--- src/rtl/keypad_pkg.sv ---
// Shared types, scan constants and key decode for the 4x4 keypad scanner.
package keypad_pkg;

    typedef enum logic [1:0] {SCAN, PRESS_DB, HELD, RELEASE_DB} state_t;

    typedef logic [3:0] key_code_t;

    localparam logic [3:0] COL_INIT = 4'b0111;

    function automatic logic one_low(input logic [3:0] r);
        return (r == 4'b0111) || (r == 4'b1011) || (r == 4'b1101) || (r == 4'b1110);
    endfunction

    // Row patterns are listed top to bottom: 0111, 1011, 1101, 1110.
    function automatic key_code_t decode_key(input logic [3:0] r, input logic [3:0] c);
        key_code_t k;
        k = 4'h0;
        unique case (c)
            4'b0111: case (r)
                4'b0111: k = 4'hC;
                4'b1011: k = 4'hD;
                4'b1101: k = 4'hE;
                4'b1110: k = 4'hF;
                default: k = 4'h0;
            endcase
            4'b1011: case (r)
                4'b0111: k = 4'h3;
                4'b1011: k = 4'h6;
                4'b1101: k = 4'h9;
                4'b1110: k = 4'hB;
                default: k = 4'h0;
            endcase
            4'b1101: case (r)
                4'b0111: k = 4'h2;
                4'b1011: k = 4'h5;
                4'b1101: k = 4'h8;
                4'b1110: k = 4'h0;
                default: k = 4'h0;
            endcase
            4'b1110: case (r)
                4'b0111: k = 4'h1;
                4'b1011: k = 4'h4;
                4'b1101: k = 4'h7;
                4'b1110: k = 4'hA;
                default: k = 4'h0;
            endcase
            default: k = 4'h0;
        endcase
        return k;
    endfunction

endpackage

--- src/rtl/key_fifo.sv ---
// Small FIFO for key events; pop on empty is ignored, push on full succeeds only with a same-cycle pop.
module key_fifo #(
    parameter int DEPTH = 4,
    parameter int W     = 4
) (
    input  logic                     clk,
    input  logic                     reset,
    input  logic                     i_push,
    input  logic                     i_pop,
    input  logic [W-1:0]             i_data,
    output logic [W-1:0]             o_data,
    output logic [$clog2(DEPTH):0]   o_count,
    output logic                     o_full,
    output logic                     o_empty
);

    localparam int AW = $clog2(DEPTH);

    logic [W-1:0]  r_mem [DEPTH];
    logic [AW-1:0] r_wr;
    logic [AW-1:0] r_rd;
    logic [AW:0]   r_count;
    logic          w_pop_ok;
    logic          w_push_ok;

    assign o_empty   = (r_count == '0);
    assign o_full    = (r_count == (AW+1)'(DEPTH));
    assign o_count   = r_count;
    assign w_pop_ok  = i_pop & ~o_empty;
    assign w_push_ok = i_push & (~o_full | w_pop_ok);
    assign o_data    = o_empty ? '0 : r_mem[r_rd];

    always_ff @(posedge clk or posedge reset) begin
        if (reset) begin
            r_wr    <= '0;
            r_rd    <= '0;
            r_count <= '0;
        end else begin
            if (w_push_ok) r_wr <= r_wr + 1'b1;
            if (w_pop_ok)  r_rd <= r_rd + 1'b1;
            unique case ({w_push_ok, w_pop_ok})
                2'b10:   r_count <= r_count + 1'b1;
                2'b01:   r_count <= r_count - 1'b1;
                default: r_count <= r_count;
            endcase
        end
    end

    always_ff @(posedge clk) begin
        if (w_push_ok) r_mem[r_wr] <= i_data;
    end

endmodule

--- src/rtl/keypad_scan_ctrl.sv ---
// 4x4 keypad column scanner with press/release debounce and a key-event FIFO.
// Optional auto-repeat while held: define KEYPAD_REPEAT_EN.
module keypad_scan_ctrl
    import keypad_pkg::*;
#(
    parameter int DEBOUNCE_CYCLES = 4,
    parameter int FIFO_DEPTH      = 4,
    parameter int REPEAT_CYCLES   = 64
) (
    input  logic                          slowclk,
    input  logic                          reset,
    input  logic [3:0]                    rows,
    output logic [3:0]                    cols,
    output logic                          key_valid,
    input  logic                          key_ready,
    output key_code_t                     key_code,
    output logic [$clog2(FIFO_DEPTH):0]   key_count,
    output logic                          overflow,
    input  logic                          clr_overflow
);

    localparam logic [3:0] DB_LAST = 4'(DEBOUNCE_CYCLES - 1);
    localparam int         RPT_W   = (REPEAT_CYCLES > 1) ? $clog2(REPEAT_CYCLES) : 1;
    localparam logic [RPT_W-1:0] RPT_LAST = RPT_W'(REPEAT_CYCLES - 1);

    state_t           r_state, w_state_nxt;
    logic [3:0]       r_cols, w_cols_nxt;
    logic [3:0]       r_latch, w_latch_nxt;
    logic [3:0]       r_dbc, w_dbc_nxt;
    logic [RPT_W-1:0] r_rpt, w_rpt_nxt;
    logic             r_push, w_push_nxt;
    key_code_t        r_push_code, w_code_nxt;
    logic             r_overflow;
    logic             w_rpt_fire;
    logic             w_pop;
    logic             w_full;
    logic             w_empty;

`ifdef KEYPAD_REPEAT_EN
    assign w_rpt_fire = (r_state == HELD) && (rows != 4'hF) && (r_rpt == RPT_LAST);
`else
    assign w_rpt_fire = 1'b0;
`endif

    always_comb begin
        w_state_nxt = r_state;
        w_cols_nxt  = r_cols;
        w_latch_nxt = r_latch;
        w_dbc_nxt   = r_dbc;
        w_rpt_nxt   = r_rpt;
        w_push_nxt  = 1'b0;
        w_code_nxt  = r_push_code;
        unique case (r_state)
            SCAN: begin
                if (one_low(rows)) begin
                    w_latch_nxt = rows;
                    w_dbc_nxt   = '0;
                    w_state_nxt = PRESS_DB;
                end else begin
                    w_cols_nxt = {r_cols[0], r_cols[3:1]};
                end
            end
            PRESS_DB: begin
                if (rows != r_latch) begin
                    w_state_nxt = SCAN;
                end else if (r_dbc == DB_LAST) begin
                    w_push_nxt  = 1'b1;
                    w_code_nxt  = decode_key(r_latch, r_cols);
                    w_dbc_nxt   = '0;
                    w_rpt_nxt   = '0;
                    w_state_nxt = HELD;
                end else begin
                    w_dbc_nxt = r_dbc + 1'b1;
                end
            end
            HELD: begin
                if (rows == 4'hF) begin
                    w_dbc_nxt   = '0;
                    w_rpt_nxt   = '0;
                    w_state_nxt = RELEASE_DB;
                end else if (w_rpt_fire) begin
                    w_push_nxt = 1'b1;
                    w_rpt_nxt  = '0;
                end else begin
                    w_rpt_nxt = (r_rpt == RPT_LAST) ? '0 : r_rpt + 1'b1;
                end
            end
            RELEASE_DB: begin
                if (rows != 4'hF) begin
                    w_state_nxt = HELD;
                end else if (r_dbc == DB_LAST) begin
                    w_dbc_nxt   = '0;
                    w_state_nxt = SCAN;
                end else begin
                    w_dbc_nxt = r_dbc + 1'b1;
                end
            end
            default: w_state_nxt = SCAN;
        endcase
    end

    // Push is registered, so an accepted key lands in the FIFO one edge after debounce completes.
    always_ff @(posedge slowclk or posedge reset) begin
        if (reset) begin
            r_state    <= SCAN;
            r_cols     <= COL_INIT;
            r_dbc      <= '0;
            r_rpt      <= '0;
            r_push     <= 1'b0;
            r_overflow <= 1'b0;
        end else begin
            r_state <= w_state_nxt;
            r_cols  <= w_cols_nxt;
            r_dbc   <= w_dbc_nxt;
            r_rpt   <= w_rpt_nxt;
            r_push  <= w_push_nxt;
            if (r_push && w_full && !w_pop) r_overflow <= 1'b1;
            else if (clr_overflow)          r_overflow <= 1'b0;
        end
    end

    always_ff @(posedge slowclk) begin
        r_latch     <= w_latch_nxt;
        r_push_code <= w_code_nxt;
    end

    assign w_pop = key_valid & key_ready;

    key_fifo #(
        .DEPTH (FIFO_DEPTH),
        .W     (4)
    ) u_fifo (
        .clk     (slowclk),
        .reset   (reset),
        .i_push  (r_push),
        .i_pop   (w_pop),
        .i_data  (r_push_code),
        .o_data  (key_code),
        .o_count (key_count),
        .o_full  (w_full),
        .o_empty (w_empty)
    );

    assign key_valid = ~w_empty;
    assign cols      = r_cols;
    assign overflow  = r_overflow;

endmodule

--- config.mk ---
export PLATFORM = asap7
export DESIGN_NAME = keypad_scan_ctrl
export DESIGN_NICKNAME = d
export VERILOG_FILES = /design/src/rtl/keypad_pkg.sv /design/src/rtl/key_fifo.sv /design/src/rtl/keypad_scan_ctrl.sv
export SDC_FILE = /design/constraint.sdc
export NUM_CORES = 1
export LEC_CHECK = 0
export ABC_AREA = 1
export BUFFER_PORTS_ARGS = -buffer_cell BUFx2_ASAP7_75t_R
export CAP_MARGIN = 0
export CORE_MARGIN = 1
export CORE_UTILIZATION = 37
export CORNER = BC
export CTS_BUF_LIST = BUFx4_ASAP7_75t_R BUFx8_ASAP7_75t_R BUFx16f_ASAP7_75t_R
export DETAILED_ROUTE_END_ITERATION = 10
export PLACE_DENSITY = 0.62
export RECOVER_POWER = 50
export SYNTH_ARGS = -nofsm -noshare
export SYNTH_HDL_FRONTEND = slang
export SYNTH_SLANG_ARGS = --single-unit
--- constraint.sdc ---
# times in ps, capacitances in fF
create_clock -name slowclk -period 360 [get_ports slowclk]
set_clock_uncertainty 20 [all_clocks]
set_input_delay 72 -clock slowclk [delete_from_list [all_inputs] [get_ports slowclk]]
set_output_delay 72 -clock slowclk [all_outputs]
set_load 2 [all_outputs]
==> reports/metrics.cfg, run 1 <==
[outcome]
outcome=finished, final reports clean

[clock_tree]
cts_tree=done
h-tree-depth=2
clkTransAtPathRegs_ps=21
cts_resized=0
cts_buffers=5
cts.sinks=43
clk_path_buf_depth=2
clock_latency_ps=44
cts_setup_buffers=0
hold_buffers=0
clockRootBuffer=BUFx4

[routing]
dr.pass1.iters=3
wirelength_um=535
dr_total_vias=2264
ant_nets=0
avgRoutedWirePerCell_um=1.36
drc=0
vias_per_cell=5.76
drt_iter0_markers=46

[grt]
grt_use_total_pct=4.82
grt_pass1_wl_um=944
grt_max_degree=20
first_global_vias=2136
grt-ovfl-total=0

[place]
dp_hpwl_um=426
io_buffers=20
place_congestion=0.502

[setup_path]
worst_setup_path_end_kind=primary output
worst_ep_arrival_time_ps=206
path_max_fanout=10
worst_setup_path_start_kind=flip-flop
crit_required_ps=268
r2r-start=r_latch[1]
path_class=flip-flop to primary output
worstReg2RegEnd=r_push_code[0]
r2r_cells=7
rrSetupSlack_ps=139

[floorplanning]
num_rows=36
die_x_um=12.0
dieArea_um2=144
core_um2=97.1
initial_utilization_pct=38.3
ios=21
die_h_um=12.0

[cells_and_area]
seq_area_um2=14.2
layout_common_cells=NOR2x1 (38), AO21x1 (38), INVx1 (34)
area.growth.synth_to_final_pct=12.7
n_antenna_cell=0
n_fill_cell=519
drive_above_1_share_pct=21.2
multi_input_area_um2=20.4
final_nets=328

[sta]
slew_violations=0
slew_headroom_pct=59.7
hold_ws_ps=20.8
setup_violations=0
period_minus_slack_ps=298
worst_pin_slew_ps=129
fin_crit_sh_pct=82.8
hold_viol_final=0
rsz0062_at_grt=no
setup_tns_ps=0
max_freq_mhz=3360

[power]
p_int_uw=455
switching_share_pct=40.5
power_per_cell_area_nw_per_um2=18300
p_sw_uw=310
p_clk_share_pct=19.7
p_leak_uw=0.0232
seqPwrFrac_pct=33.0
combPwrFrac_pct=47.3
ir_drop_v=0.00522

[hold_path]
hold_path_class=flip-flop to flip-flop
hold_path.startpoint=r_dbc[2]
hold_depth=1
min_to=r_dbc[2]

[synth]
ys_types=32
seq_area_frac_synth_pct=38.2
ys.warnings.count=1
synth_seq_cells=43
synthCells=281
avgSynthCellArea_um2=0.132
synth_area_um2=37.2

[run]
max_cap_violations=0

## how the worst max path moves through the flow
stage / end / start / slack [ps] / cells past startpoint
after floorplan: key_code[3] / u_fifo.r_rd[1] / 142 / 5
after global placement: key_code[1] / u_fifo.r_rd[1] / 114 / 5
after detailed placement: key_code[0] / u_fifo.r_rd[1] / 111 / 5
after CTS: key_code[0] / u_fifo.r_rd[1] / 63 / 5
after global routing: key_code[0] / u_fifo.r_rd[1] / 55 / 5
final: key_code[0] / u_fifo.r_rd[1] / 62 / 5
## cells by family (layout without fill, tap and decap cells)
family          Yosys count  count (layout)  share of synthesized area [%]
xor+xnor                 15              15                           6.51
simple gates            101             101                           27.4
flops                    43              43                           38.2
compound gates           79              79                           21.7
other cells               1              19                          0.118
buf+inv                  42              64                           6.00
## sequential cells by signal, indices dropped and copies added (netlist names), 2 cells and up
name            flops
r_push_code         4
u_fifo.r_rd         2
u_fifo.r_mem       16
u_fifo.r_wr         2
cols                4
r_latch             4
r_state             2
r_dbc               4
u_fifo.o_count      3
## power groups by stage
stage / Sequential (uW) / Combinational [uW] / Clock, uW
global placement: 258 / 371 / 0
global route: 255 / 380 / 158
CTS: 253 / 374 / 152
finish: 253 / 362 / 150
detailed placement: 259 / 373 / 0
floorplan: 245 / 350 / 0
## metal layers
layer	track usage, %	wire length (um)
M3	9.33	259
M4	1.30	26
M2	11.2	232
M7	0	0
M5	1.71	16
M6	0	0
## worst max-delay path, stage by stage, from the launching register on
cell	delay [ps]
DFFASRHQNx1	65
INVx1	30
AO21x1	23
AO21x1	17
AOI21x1	9
BUFx2	17
## stage by stage
stage	utilization [%]	cell area [um2]	total power, uW	setup WS (ps)	cells
finish	43.1	41.9	765	62.0	393
global route	43.1	41.9	794	54.8	393
CTS	43.4	42.2	779	62.8	393
detailed placement	42.2	40.9	632	111	385
global placement	42.2	40.9	629	114	385
floorplan	-	37.9	595	142	299
## layout make-up
cell class                 count  area share, %
sequential                    43           33.9
tap                           72           5.02
clock buffer                   7           2.75
multi-input combinational    195           48.7
inverter                      36           3.97
timing repair buffer          20           3.48
clock inverter                 1          0.174
tie                           19           1.99
## synth_stat cells (all sizes together)
| master | n | share of area, % |
|---|---|---|
| OAI21 | 16 | 5.0 |
| OR4 | 1 | 0.27 |
| AOI22 | 1 | 0.39 |
| DFFHQN | 24 | 19 |
| XNOR2 | 6 | 2.6 |
| TIEHI | 1 | 0.12 |
| AND3 | 8 | 1.9 |
| INV | 36 | 4.5 |
| NOR2 | 43 | 11 |
| OR3 | 2 | 0.47 |
| AO21 | 38 | 8.9 |
| AO32 | 1 | 0.31 |
| OR5 | 1 | 0.31 |
| XOR2 | 9 | 3.9 |
| AOI21 | 13 | 4.1 |
| DFFASRHQN | 19 | 19 |
| NAND3 | 5 | 2.2 |
| AO22 | 1 | 0.35 |
| OAI22 | 1 | 0.39 |
| NAND2 | 36 | 9.7 |
| BUF | 6 | 1.5 |
| AND2 | 5 | 1.5 |
| OA21 | 8 | 2.2 |
Note: power is estimated with default switching activity, not from simulation.
==> run 2, diff against run 1 <==
PLACE_DENSITY = 0.64   (was 0.62)
clock period = 260 ps   (was 360 ps; I/O delays follow)
==> run 2 against run 1 <==
  * Combinational power grew 43%
  * Global-route usage is essentially flat
  * Non-clock buffer count grew 2
  * Utilization shrank 0.23 points
  * Highest routed layer unchanged
  * Final cell count grew 0.51%
  * Cell area shrank 0.52%
  * Via count shrank 2.3%
  * Largest cell class unchanged
  * Largest power group unchanged
==> reports/metrics.cfg, run 2 (synthesis gave the netlist of run 1 again) <==
[setup_path]
worst_setup_path_start_kind=flip-flop
path_class=flip-flop to primary output
r2r-start=r_state[1]
critPathLaunch=u_fifo.r_rd[0]
path_max_fanout=6
r2r_cells=7
worst_ep_arrival_time_ps=179
worst_setup_path_end_kind=primary output
worstReg2RegEnd=r_push_code[3]
crit_required_ps=188
rrSetupSlack_ps=41

[power]
switching_share_pct=42.8
p_leak_uw=0.0229
ir_drop_v=0.00586
p_int_uw=575
combPwrFrac_pct=51.7
power_uw=1010
p_sw_uw=430
power_per_cell_area_nw_per_um2=24100
p_clk_share_pct=14.2
seqPwrFrac_pct=34.1

[clock_tree]
clockRootBuffer=BUFx4
h-tree-depth=2
clk_path_buf_depth=2
hold_buffers=0
cts_setup_buffers=0
cts.sinks=43
cts_tree=done
clock_latency_ps=43
clkTransAtPathRegs_ps=20
cts_buffers=5

[place]
io_buffers=20
place_congestion=0.505
post-place-cells=387
dp_hpwl_um=434

[outcome]
outcome=finished, final reports clean

[floorplanning]
dieArea_um2=144
initial_utilization_pct=38.3
core_um2=97.1
num_rows=36
die_h_um=12.0
die_x_um=12.0
ios=21

[cells_and_area]
largest_reg_flops=16
layout_common_cells=NOR2x1 (38), AO21x1 (38), INVx1 (33)
area.growth.synth_to_final_pct=12.1
top_register=u_fifo.r_mem
final_nets=330
fin_cells=395
n_fill_cell=520
drive_above_1_share_pct=22.3
n_antenna_cell=0

[sta]
period_minus_slack_ps=251
fin_crit_sh_pct=96.4
slew_violations=0
setup_violations=0
setup_tns_ps=0
worst_pin_slew_ps=74.6
slew_headroom_pct=76.7
max_freq_mhz=3990
rsz0062_at_grt=no
hold_viol_final=0

[grt]
first_global_vias=2165
grt_use_total_pct=4.86
grt-ovfl-total=0
grt_max_degree=20
grt_pass1_wl_um=957

[routing]
dr.pass1.iters=4
dr_total_vias=2212
drt_iter0_markers=35
avgRoutedWirePerCell_um=1.34
drc=0
ant_nets=0
wirelength_um=528
vias_per_cell=5.60

[run]
max_cap_violations=0

[hold_path]
hold_depth=3
hold_path_class=input pin to flip-flop
min_to=overflow
hold_path.startpoint=clr_overflow

[run 2: cell types whose count changed in the layout (fill, tap and decap cells not counted), sizes merged]
cell / delta
INV: +2
[run 2: stage by stage]
stage	hold WS, ps	utilization, %	setup slack [ps]	instance area, um2
2_1_floorplan	19.2	-	61.6	37.9
3_3_place_gp	20.4	42.3	41.3	41.1
3_5_place_dp	21.1	42.3	39.2	41.1
4_1_cts	1.42	43.1	5.02	41.9
5_1_grt	0.541	42.9	1.09	41.6
6_report	2.07	42.9	9.29	41.6
[run 2: power by group through the flow]
stage	registers, uW	logic [uW]	clock network, uW
5_1_grt	347	545	154
6_report	343	519	143
4_1_cts	344	532	147
3_5_place_dp	352	531	0
3_3_place_gp	352	527	0
2_1_floorplan	339	485	0
[run 2: how the worst max path moves through the flow]
stage	to	slack, ps	cells after the start
global placement	r_dbc[3]	41	9
finish	key_code[1]	9	5
global route	key_code[0]	1	5
detailed placement	r_dbc[3]	39	9
floorplan	key_code[3]	62	5
CTS	key_code[2]	5	3
[run 2: cell type report]
type	instances	area [um2]	share of cell area [%]
Clock buffer	5	0.510	1.23
Clock inverter	3	0.248	0.595
Tie cell	19	0.831	2.00
Multi-Input combinational cell	195	20.5	49.1
Tap cell	72	2.10	5.04
Inverter	36	1.68	4.03
Timing Repair Buffer	22	1.62	3.89
Sequential cell	43	14.2	34.1
[run 2: what timing repair did]
action                                  CTS  global route
cloned                                    0             0
endpoints found under the setup margin    4             3
resized for setup                         1             1
[run 2: routing by layer]
metal  routed length, um  track usage, %
M2                   239            11.6
M3                   247            9.10
M4                    26            1.41
M5                    15            1.68
M6                     0               0
M7                     0               0
[run 2: critical path: stages, from the launching register on]
cell and delay, ps:
DFFASRHQNx1 56, INVx2 17, AO21x1 19, AO21x1 18
AOI21x1 8, BUFx2 17
==> run 3, diff against run 2 <==
ABC_AREA = default   (was 1)
==> run 3 against run 2 <==
  * Clock power about the same
  * Critical path depth unchanged
  * Fmax hardly changed
  * Clock-buffer cell count up 1
  * Worst hold slack improved by 0.87 ps
  * Final cell count up 0.76%
  * Area after synthesis up 0.51%
  * Global-route usage is 0.22 points higher
  * Sequential power grew 17%
==> reports/metrics.cfg, run 3 <==
[routing]
drt_iter0_markers=92
dr_wl_m4_um=37
dr_total_vias=2520
avgRoutedWirePerCell_um=1.48
dr.pass1.iters=3
route.m3.wl_um=284
vias_per_cell=6.33
wirelength_um=590
wl_m2_um=261
drc=0
ant_nets=0

[cells_and_area]
n_antenna_cell=0
final_nets=333
final_common_cell=INVx1
area.growth.synth_to_final_pct=12.1
n_fill_cell=493
largest_reg_flops=16
layout_common_cells=INVx1 (40), NAND2x1 (26), OA21x2 (26)
fin_area_um2=41.9
drive_above_1_share_pct=32.2
top_register=u_fifo.r_mem
fin_cells=398

[clock_tree]
cts_tree=done
clock_latency_ps=42
hold_buffers=0
clockRootBuffer=BUFx4
cts.sinks=43
h-tree-depth=2
clkTransAtPathRegs_ps=19
cts_resized=0
cts_buffers=5
clk_path_buf_depth=2

[setup_path]
r2r-start=r_latch[0]
r2r_cells=5
worstReg2RegEnd=r_dbc[3]
rrSetupSlack_ps=41
worst_setup_path_end_kind=primary output
worst_ep_arrival_time_ps=179
path_class=flip-flop to primary output
path_max_fanout=17
worst_setup_path_start_kind=flip-flop
crit_required_ps=188

[sta]
hold_viol_final=0
worst_pin_slew_ps=132
rsz0062_at_grt=no
setup_tns_ps=0
slew_violations=0
fin_crit_sh_pct=96.4
setup_violations=0
slew_headroom_pct=58.7
max_freq_mhz=3990
period_minus_slack_ps=251

[power]
power_per_cell_area_nw_per_um2=22000
p_leak_uw=0.0251
ir_drop_v=0.00706

[hold_path]
hold_path_class=input pin to flip-flop
hold_depth=3
min_to=overflow
hold_path.startpoint=clr_overflow

[synth]
ys_types=38
synth_area_leaders=DFFASRHQNx1 (19%), DFFHQNx1 (19%), OA21x2 (7.1%)
ys.warnings.count=1
yosysMostFrequentCell=INVx1
synth-simple-area-share_pct=24.3
postSynth.asyncResetShare_pct=44.2
synth_top_flop_cell=DFFHQNx1
seq_area_frac_synth_pct=38.0
synth_xor_area_share_pct=5.27
ys_top_cells_by_count=INVx1 (40), NAND2x1 (26), OA21x2 (26)
synth_compound_gate_area_share_pct=24.8
synth_top_area_share_pct=19.3
yosysTopAreaCell=DFFASRHQNx1
avgSynthCellArea_um2=0.131
synth_comb_area_leader=compound AO/OA/AOI/OAI gates
synthCells=286
synth_seq_cells=43
synth_fa_ha_area_share_pct=0
synth_area_um2=37.3

[run]
max_cap_violations=0

[floorplanning]
initial_utilization_pct=38.5
dieArea_um2=145
num_rows=36
ios=21
core_um2=97.1
die_x_um=12.0
die_h_um=12.0

[place]
io_buffers=20
post_dp_cell_area_um2=41.1
post-place-cells=388
place_congestion=0.488
dp_hpwl_um=443

[outcome]
outcome=finished, final reports clean

[grt]
first_global_vias=2277
grt_max_degree=20
grt_use_total_pct=5.08
grt-ovfl-total=0
grt_pass1_wl_um=1020

==> run 3: layout make-up <==
type | count | area (um2) | share of cell area, %
clock buffers | 6 | 0.612 | 1.46
clock inverters | 2 | 0.146 | 0.348
inverters | 40 | 1.75 | 4.18
multi-input cells | 189 | 20.2 | 48.2
flip-flops and latches | 43 | 14.2 | 33.9
well taps | 72 | 2.10 | 5.01
tie cells | 19 | 0.831 | 1.98
repair buffers | 27 | 2.04 | 4.87
==> run 3: cell families (layout without fill, tap and decap cells) <==
| family | after synthesis | in the layout |
|---|---|---|
| AND/OR/NAND/NOR | 96 | 96 |
| buffers and inverters | 53 | 75 |
| XOR/XNOR | 12 | 12 |
| other | 1 | 19 |
| flip-flops | 43 | 43 |
| AO/OA/AOI/OAI | 81 | 81 |
==> run 3: routing by layer <==
metal	part of all wire (%)	global-route usage (%)	vias up
M1	-	-	1034
M2	44	12.5	1382
M3	48	9.78	96
M4	6.3	1.41	8
M5	1.0	1.01	0
M6	0	0	0
M7	0	0	-
==> run 3: where the power goes <==
group / switching [uW] / internal (uW)
Combinational: 184 / 193
Clock: 84.4 / 59.1
Sequential: 75.3 / 324
Total: 343 / 576
==> run 3: stage by stage <==
step           utilization [%]  power, uW  hold WS [ps]  setup slack (ps)
2_1_floorplan                -        748          15.5              42.0
3_3_place_gp              42.3        780          16.4              24.6
3_5_place_dp              42.3        783          16.6              23.2
4_1_cts                   43.2        923          2.68              4.17
5_1_grt                   43.1        953          3.31              3.83
6_report                  43.1        920          2.94              9.44
==> run 3: repair_timing <==
item                       in CTS  in global routing
setup buffers                   1                  1
pin swaps                       0                  0
setup endpoints to repair       4                  4
==> run 3: worst max-delay path, cell delays in order, from the launching register on <==
cell and delay, ps:
DFFASRHQNx1 41, BUFx3 27, NAND2x1 8, OA211x2 26, OA21x2 17, BUFx2 15
==> run 3: worst max path at each step <==
| stage | from | to | depth (start not counted) |
|---|---|---|---|
| 6_report | u_fifo.r_rd[1] | key_code[0] | 5 |
| 5_1_grt | u_fifo.r_rd[1] | key_code[1] | 5 |
| 4_1_cts | u_fifo.r_rd[0] | key_code[0] | 4 |
| 3_5_place_dp | rows[0] | r_dbc[3] | 6 |
| 3_3_place_gp | rows[0] | r_dbc[3] | 6 |
| 2_1_floorplan | rows[1] | r_dbc[3] | 6 |
